`src/rtl/mac_pipe_acc_if.sv`:
```
// mac_pipe_acc_if: operation request / result handshake bundle
// for the pipelined multiply-accumulate unit.
interface mac_pipe_acc_if #(
    parameter int WIDTH = 32
);
    localparam int RW = 2 * WIDTH;

    logic             in_valid;
    logic             in_ready;
    logic [WIDTH-1:0] in_m1;
    logic [WIDTH-1:0] in_m2;
    logic [WIDTH-1:0] in_addend;
    logic             in_signed;
    logic             in_acc;
    logic             in_clear;
    logic             out_valid;
    logic             out_ready;
    logic [RW-1:0]    out_result;
    logic             out_is_acc;

    modport master (
        output in_valid,
        output in_m1,
        output in_m2,
        output in_addend,
        output in_signed,
        output in_acc,
        output in_clear,
        output out_ready,
        input  in_ready,
        input  out_valid,
        input  out_result,
        input  out_is_acc
    );

    modport slave (
        input  in_valid,
        input  in_m1,
        input  in_m2,
        input  in_addend,
        input  in_signed,
        input  in_acc,
        input  in_clear,
        input  out_ready,
        output in_ready,
        output out_valid,
        output out_result,
        output out_is_acc
    );
endinterface

```
`src/rtl/mac_pipe_acc.sv`:
```
// mac_pipe_acc: three-stage multiply-accumulate pipeline with a
// single global stall and an accumulator that lives in the output stage.
module mac_pipe_acc #(
    parameter int WIDTH = 32
) (
    input logic           CLK,
    input logic           RST,
    mac_pipe_acc_if.slave bus
);
    localparam int RW = 2 * WIDTH;

    logic             adv;

    logic             s1_v;
    logic [WIDTH-1:0] s1_m1;
    logic [WIDTH-1:0] s1_m2;
    logic [WIDTH-1:0] s1_add;
    logic             s1_sgn;
    logic             s1_acc;
    logic             s1_clr;

    logic             s2_v;
    logic [RW-1:0]    s2_prod;
    logic [RW-1:0]    s2_add;
    logic             s2_acc;
    logic             s2_clr;

    logic             out_v;
    logic [RW-1:0]    out_res;
    logic             out_acc;
    logic [RW-1:0]    acc;

    logic [RW-1:0]    m1_x;
    logic [RW-1:0]    m2_x;
    logic [RW-1:0]    add_x;
    logic [RW-1:0]    sum;

    assign adv            = !out_v || bus.out_ready;
    assign bus.in_ready   = adv;
    assign bus.out_valid  = out_v;
    assign bus.out_result = out_res;
    assign bus.out_is_acc = out_acc;

    // Sign bits are only replicated in signed mode; otherwise zero-extend.
    always_comb begin
        m1_x  = {{WIDTH{s1_sgn & s1_m1[WIDTH-1]}}, s1_m1};
        m2_x  = {{WIDTH{s1_sgn & s1_m2[WIDTH-1]}}, s1_m2};
        add_x = {{WIDTH{s1_sgn & s1_add[WIDTH-1]}}, s1_add};
    end

    assign sum = s2_prod + (s2_acc ? (s2_clr ? '0 : acc) : s2_add);

    always_ff @(posedge CLK) begin
        if (RST) begin
            s1_v    <= 1'b0;
            s1_m1   <= '0;
            s1_m2   <= '0;
            s1_add  <= '0;
            s1_sgn  <= 1'b0;
            s1_acc  <= 1'b0;
            s1_clr  <= 1'b0;
            s2_v    <= 1'b0;
            s2_prod <= '0;
            s2_add  <= '0;
            s2_acc  <= 1'b0;
            s2_clr  <= 1'b0;
            out_v   <= 1'b0;
            out_res <= '0;
            out_acc <= 1'b0;
            acc     <= '0;
        end else if (adv) begin
            s1_v    <= bus.in_valid;
            s1_m1   <= bus.in_m1;
            s1_m2   <= bus.in_m2;
            s1_add  <= bus.in_addend;
            s1_sgn  <= bus.in_signed;
            s1_acc  <= bus.in_acc;
            s1_clr  <= bus.in_clear;
            s2_v    <= s1_v;
            s2_prod <= m1_x * m2_x;
            s2_add  <= add_x;
            s2_acc  <= s1_acc;
            s2_clr  <= s1_clr;
            out_v   <= s2_v;
            // Bubbles leave the result and accumulator untouched.
            if (s2_v) begin
                out_res <= sum;
                out_acc <= s2_acc;
                if (s2_acc) begin
                    acc <= sum;
                end
            end
        end
    end
endmodule

```
`src/flat_wrapper.sv`:
```
// flat-port wrapper written by rule: the top's interface ports become plain ports
module mac_pipe_acc_flat 
#(
    parameter int WIDTH = 32
)
  (CLK, RST, bus_in_valid, bus_in_m1, bus_in_m2, bus_in_addend, bus_in_signed, bus_in_acc, bus_in_clear, bus_out_ready, bus_in_ready, bus_out_valid, bus_out_result, bus_out_is_acc);
  mac_pipe_acc_if #(.WIDTH(WIDTH)) bus_i ();
  input logic CLK;
  input logic RST;
  input wire logic [$bits(bus_i.in_valid)-1:0] bus_in_valid;
  input wire logic [$bits(bus_i.in_m1)-1:0] bus_in_m1;
  input wire logic [$bits(bus_i.in_m2)-1:0] bus_in_m2;
  input wire logic [$bits(bus_i.in_addend)-1:0] bus_in_addend;
  input wire logic [$bits(bus_i.in_signed)-1:0] bus_in_signed;
  input wire logic [$bits(bus_i.in_acc)-1:0] bus_in_acc;
  input wire logic [$bits(bus_i.in_clear)-1:0] bus_in_clear;
  input wire logic [$bits(bus_i.out_ready)-1:0] bus_out_ready;
  output wire logic [$bits(bus_i.in_ready)-1:0] bus_in_ready;
  output wire logic [$bits(bus_i.out_valid)-1:0] bus_out_valid;
  output wire logic [$bits(bus_i.out_result)-1:0] bus_out_result;
  output wire logic [$bits(bus_i.out_is_acc)-1:0] bus_out_is_acc;
  assign bus_i.in_valid = bus_in_valid;
  assign bus_i.in_m1 = bus_in_m1;
  assign bus_i.in_m2 = bus_in_m2;
  assign bus_i.in_addend = bus_in_addend;
  assign bus_i.in_signed = bus_in_signed;
  assign bus_i.in_acc = bus_in_acc;
  assign bus_i.in_clear = bus_in_clear;
  assign bus_i.out_ready = bus_out_ready;
  assign bus_in_ready = bus_i.in_ready;
  assign bus_out_valid = bus_i.out_valid;
  assign bus_out_result = bus_i.out_result;
  assign bus_out_is_acc = bus_i.out_is_acc;
  mac_pipe_acc #(.WIDTH(WIDTH)) u_core (.CLK(CLK), .RST(RST), .bus(bus_i));
endmodule
```
`config.mk`:
```
export PLATFORM = ihp-sg13g2
export DESIGN_NAME = mac_pipe_acc_flat
export DESIGN_NICKNAME = d
export VERILOG_FILES = /design/src/rtl/mac_pipe_acc_if.sv /design/src/rtl/mac_pipe_acc.sv /design/src/flat_wrapper.sv
export SDC_FILE = /design/constraint.sdc
export NUM_CORES = 2
export LEC_CHECK = 0
export BUFFER_PORTS_ARGS = -buffer_cell sg13g2_buf_2
export CORE_UTILIZATION = 56
export CTS_CLUSTER_SIZE = 6
export DETAILED_ROUTE_END_ITERATION = 10
export PLACE_DENSITY = 0.7
export SETUP_SLACK_MARGIN = 0.4
export SYNTH_ARGS = -nofsm -noshare
export SYNTH_HDL_FRONTEND = slang
export SYNTH_SLANG_ARGS = --single-unit
```
`constraint.sdc`:
```
create_clock -name CLK -period 11.8 [get_ports CLK]
set_input_delay 1.77 -clock CLK [delete_from_list [all_inputs] [get_ports CLK]]
set_output_delay 1.77 -clock CLK [all_outputs]
set_load 0.01 [all_outputs]
```
==> results_dict.tcl <==
set metrics [dict create \
    io_buffers 169 \
    place_congestion 0.517 \
    p_comb_frac 0.601 \
    antenna_found_initial 2 \
    worstReg2RegEnd "u_core.s2_prod[62]" \
    drv_fanout 0 \
    r2r_cells 43 \
    wl_per_cell_um 25.0 \
    crit_buf_inv 9 \
    coreArea_um2 239000 \
    grt_util_all_layers 0.132 \
    fin_crit_sh 0.602 \
    start_util 0.565 \
    reg2reg_slack_ps 4690 \
    htree_levels 3 \
    hold_path_class "reg2reg" \
    max_stage_delay_ps 320 \
    yosys_register_bits 330 \
    syn_inst 11900 \
    cp_max_fo 8 \
    ir_drop_v 0.00590 \
    p_int_mw 4.22 \
    die_w_um 526 \
    maxSlewHeadroom 0.630 \
    fin_nets 11900 \
    syn_area_um2 135000 \
    hold_viol 0 \
    numCtsBuffers 65 \
    syn-mean-instance-area_um2 11.4 \
    utilization 0.546 \
    setup_violations 0 \
    finalSetupTns_ps 0 \
    nFillCells 14400 \
    cts_root_buffer "buf_16" \
    dieArea_um2 277000 \
    p_clk_frac 0.161 \
    viasPerCell 6.37 \
    postRouteWirelength_um 295000 \
    slowest_stage "o21ai_1" \
    regToRegStartpoint "u_core.s1_m2[9]" \
    fin_skew_ps 18.5 \
    ios 170 \
    num_vias 75100 \
    holdPathStages 2 \
    drt_iter0_markers 4874 \
    drtAntennaViolNets 0 \
    outcome "finished, final reports clean" \
    p_per_area_nw_per_um2 57.4 \
    crit_path_start_kind "register" \
    worst_ep_arrival_time_ps 7280 \
    maxCapViolations 0 \
    crit_family "compound AO/OA/AOI/OAI gates" \
    ys_seq_area_frac 0.120 \
    period_needed_ps 7110 \
    power_mw 7.50 \
    fmax_mhz 141 \
    diodes 0 \
    tightestPinTransition_ps 928 \
    num_rows 129 \
    cpMostUsedCell "buf_1" \
    fin_ws_ps 4690 \
    die_h_um 526 \
    cts_tree "done" \
    dpl.hpwl_um 252000 \
    clkTransAtPathRegs_ps 20 \
    tap_cells 0 \
    p_leak_nw 7270 \
    place_area_um2 128000 \
    cts_resized 0 \
    clock_path_buffers 3 \
    rsz0062_at_grt "no" \
    p_seq_frac 0.238 \
    drive_above_1_share 0.0250 \
    grt_max_degree 9 \
    area_delta_synth_final_pct -3.29 \
    first_pass_iters 7 \
    power_switching_mw 3.28 \
    post-cts-setup-buffers 0 \
    grt_overflow 0 \
    synthDistinctLibCells 42 \
    synthFlopType "dfrbpq_1" \
    startpoint "u_core.s1_m2[9]" \
    pre_cts_ws_ps 4870 \
    grt_pass1_wl_um 455000 \
    endpoint "u_core.s2_prod[62]" \
    hold_buffers 0 \
    stdcell_area_um2 131000 \
    ys_warn_count 1 \
    cp.required_ps 11980 \
    slew_viol_final 0 \
    worstSetupPathType "reg2reg" \
    clock_sinks 330 \
    drc 0 \
    switching_share 0.437 \
    worst-path-stages 43 \
    end_kind "register" \
    clock_latency_ps 320 \
    first_global_vias 69800 \
]
[worst reg2reg max path: cells and delay by family (launching register included)]
family	cells	stage delay (ps)
DFF	1	230
buffers and inverters	9	1820
xor gates and xnor gates	7	1090
and+or+nand+nor	11	1380
AOI/OAI and AO/OA	15	2280
muxes	1	160
[layout by cell type, fill, tap and decap left out, types with 168 or more instances in the layout]
| cell type | n |
|---|---|
| nand2_1 | 2184 |
| nand2b_1 | 199 |
| tiehi | 330 |
| xor2_1 | 588 |
| a21o_1 | 312 |
| nor2b_1 | 168 |
| nand4_1 | 235 |
| and2_1 | 287 |
| buf_1 | 790 |
| xnor2_1 | 1753 |
| a22oi_1 | 267 |
| o21ai_1 | 1065 |
| nor2_1 | 830 |
| nand3_1 | 203 |
| a21oi_1 | 967 |
| inv_1 | 229 |
| buf_2 | 169 |
| or2_1 | 246 |
| dfrbpq_1 | 330 |
[cell usage after synthesis (all sizes together) (203+ instances only)]
master	instances	share of area
nor2	831	0.045
nand2	2205	0.12
inv	232	0.0094
a21o	312	0.029
or2	247	0.017
xnor2	1753	0.19
and2	287	0.019
buf	1457	0.13
xor2	588	0.063
nand4	235	0.019
a21oi	977	0.066
a22oi	267	0.021
nand3	203	0.014
dfrbpq	330	0.12
o21ai	1065	0.071
[worst min-delay path by stage]
stage,end,startpoint
2_1_floorplan,u_core.s2_add[10],u_core.s2_add[10]
3_3_place_gp,u_core.s1_m1[26],u_core.s1_m1[26]
3_5_place_dp,u_core.s2_add[9],u_core.s2_add[9]
4_1_cts,u_core.s2_add[9],u_core.s2_add[9]
5_1_grt,u_core.s2_add[6],u_core.s1_add[6]
6_report,u_core.s1_m1[26],u_core.s1_m1[26]
[power by group through the flow]
stage | Clock [mW] | Combinational, mW | Sequential, mW
floorplan | 0 | 3.85 | 1.72
global placement | 0 | 4.32 | 1.80
detailed placement | 0 | 4.44 | 1.80
CTS | 1.21 | 4.46 | 1.79
global route | 1.25 | 4.96 | 1.80
finish | 1.21 | 4.51 | 1.79
[kinds of logic (layout without fill, tap and decap cells)]
kind of cell / after synthesis / in the layout / share of synthesized area
XOR/XNOR: 2341 / 2341 / 0.251
AO/OA/AOI/OAI: 2697 / 2697 / 0.196
other: 1 / 330 / 0.0000537
buffers and inverters: 1690 / 1258 / 0.136
flip-flops: 330 / 330 / 0.120
AND/OR/NAND/NOR: 4799 / 4799 / 0.293
multiplexers: 27 / 27 / 0.00362
[per-stage QoR]
step | hold WS, ps | cells
CTS | 293 | 11800
global route | 307 | 11800
finish | 290 | 11800
floorplan | 271 | 12200
detailed placement | 286 | 11700
global placement | 282 | 11700
[flip-flops by register name (all words and copies together) (netlist names)]
| signal | cells |
|---|---|
| u_core.s1_m2 | 32 |
| u_core.bus.out_is_acc | 1 |
| u_core.s2_add | 33 |
| u_core.s1_acc | 1 |
| u_core.s2_v | 1 |
| u_core.bus.out_result | 64 |
| u_core.bus.out_valid | 1 |
| u_core.s2_acc | 1 |
| u_core.s1_clr | 1 |
| u_core.s1_sgn | 1 |
| u_core.s1_v | 1 |
| u_core.s2_clr | 1 |
| u_core.s2_prod | 64 |
| u_core.acc | 64 |
| u_core.s1_m1 | 32 |
| u_core.s1_add | 32 |
[metal layers]
metal   wire (µm)  track usage
Metal2     141000        0.310
Metal3     136000        0.221
Metal4      18100      0.00520
Metal5        466     0.000121
[cell type report]
type                       count  area (µm²)  share of cell area
inverter                     232        1270             0.00970
sequential                   330       16200               0.124
tie                          330        2400              0.0183
clock inverter                 2        18.1            0.000139
multi-input combinational   9864      101000               0.770
clock buffer                  65        2950              0.0226
timing repair buffer         959        7270              0.0556
No activity file was read; power rests on OpenSTA's default activity.
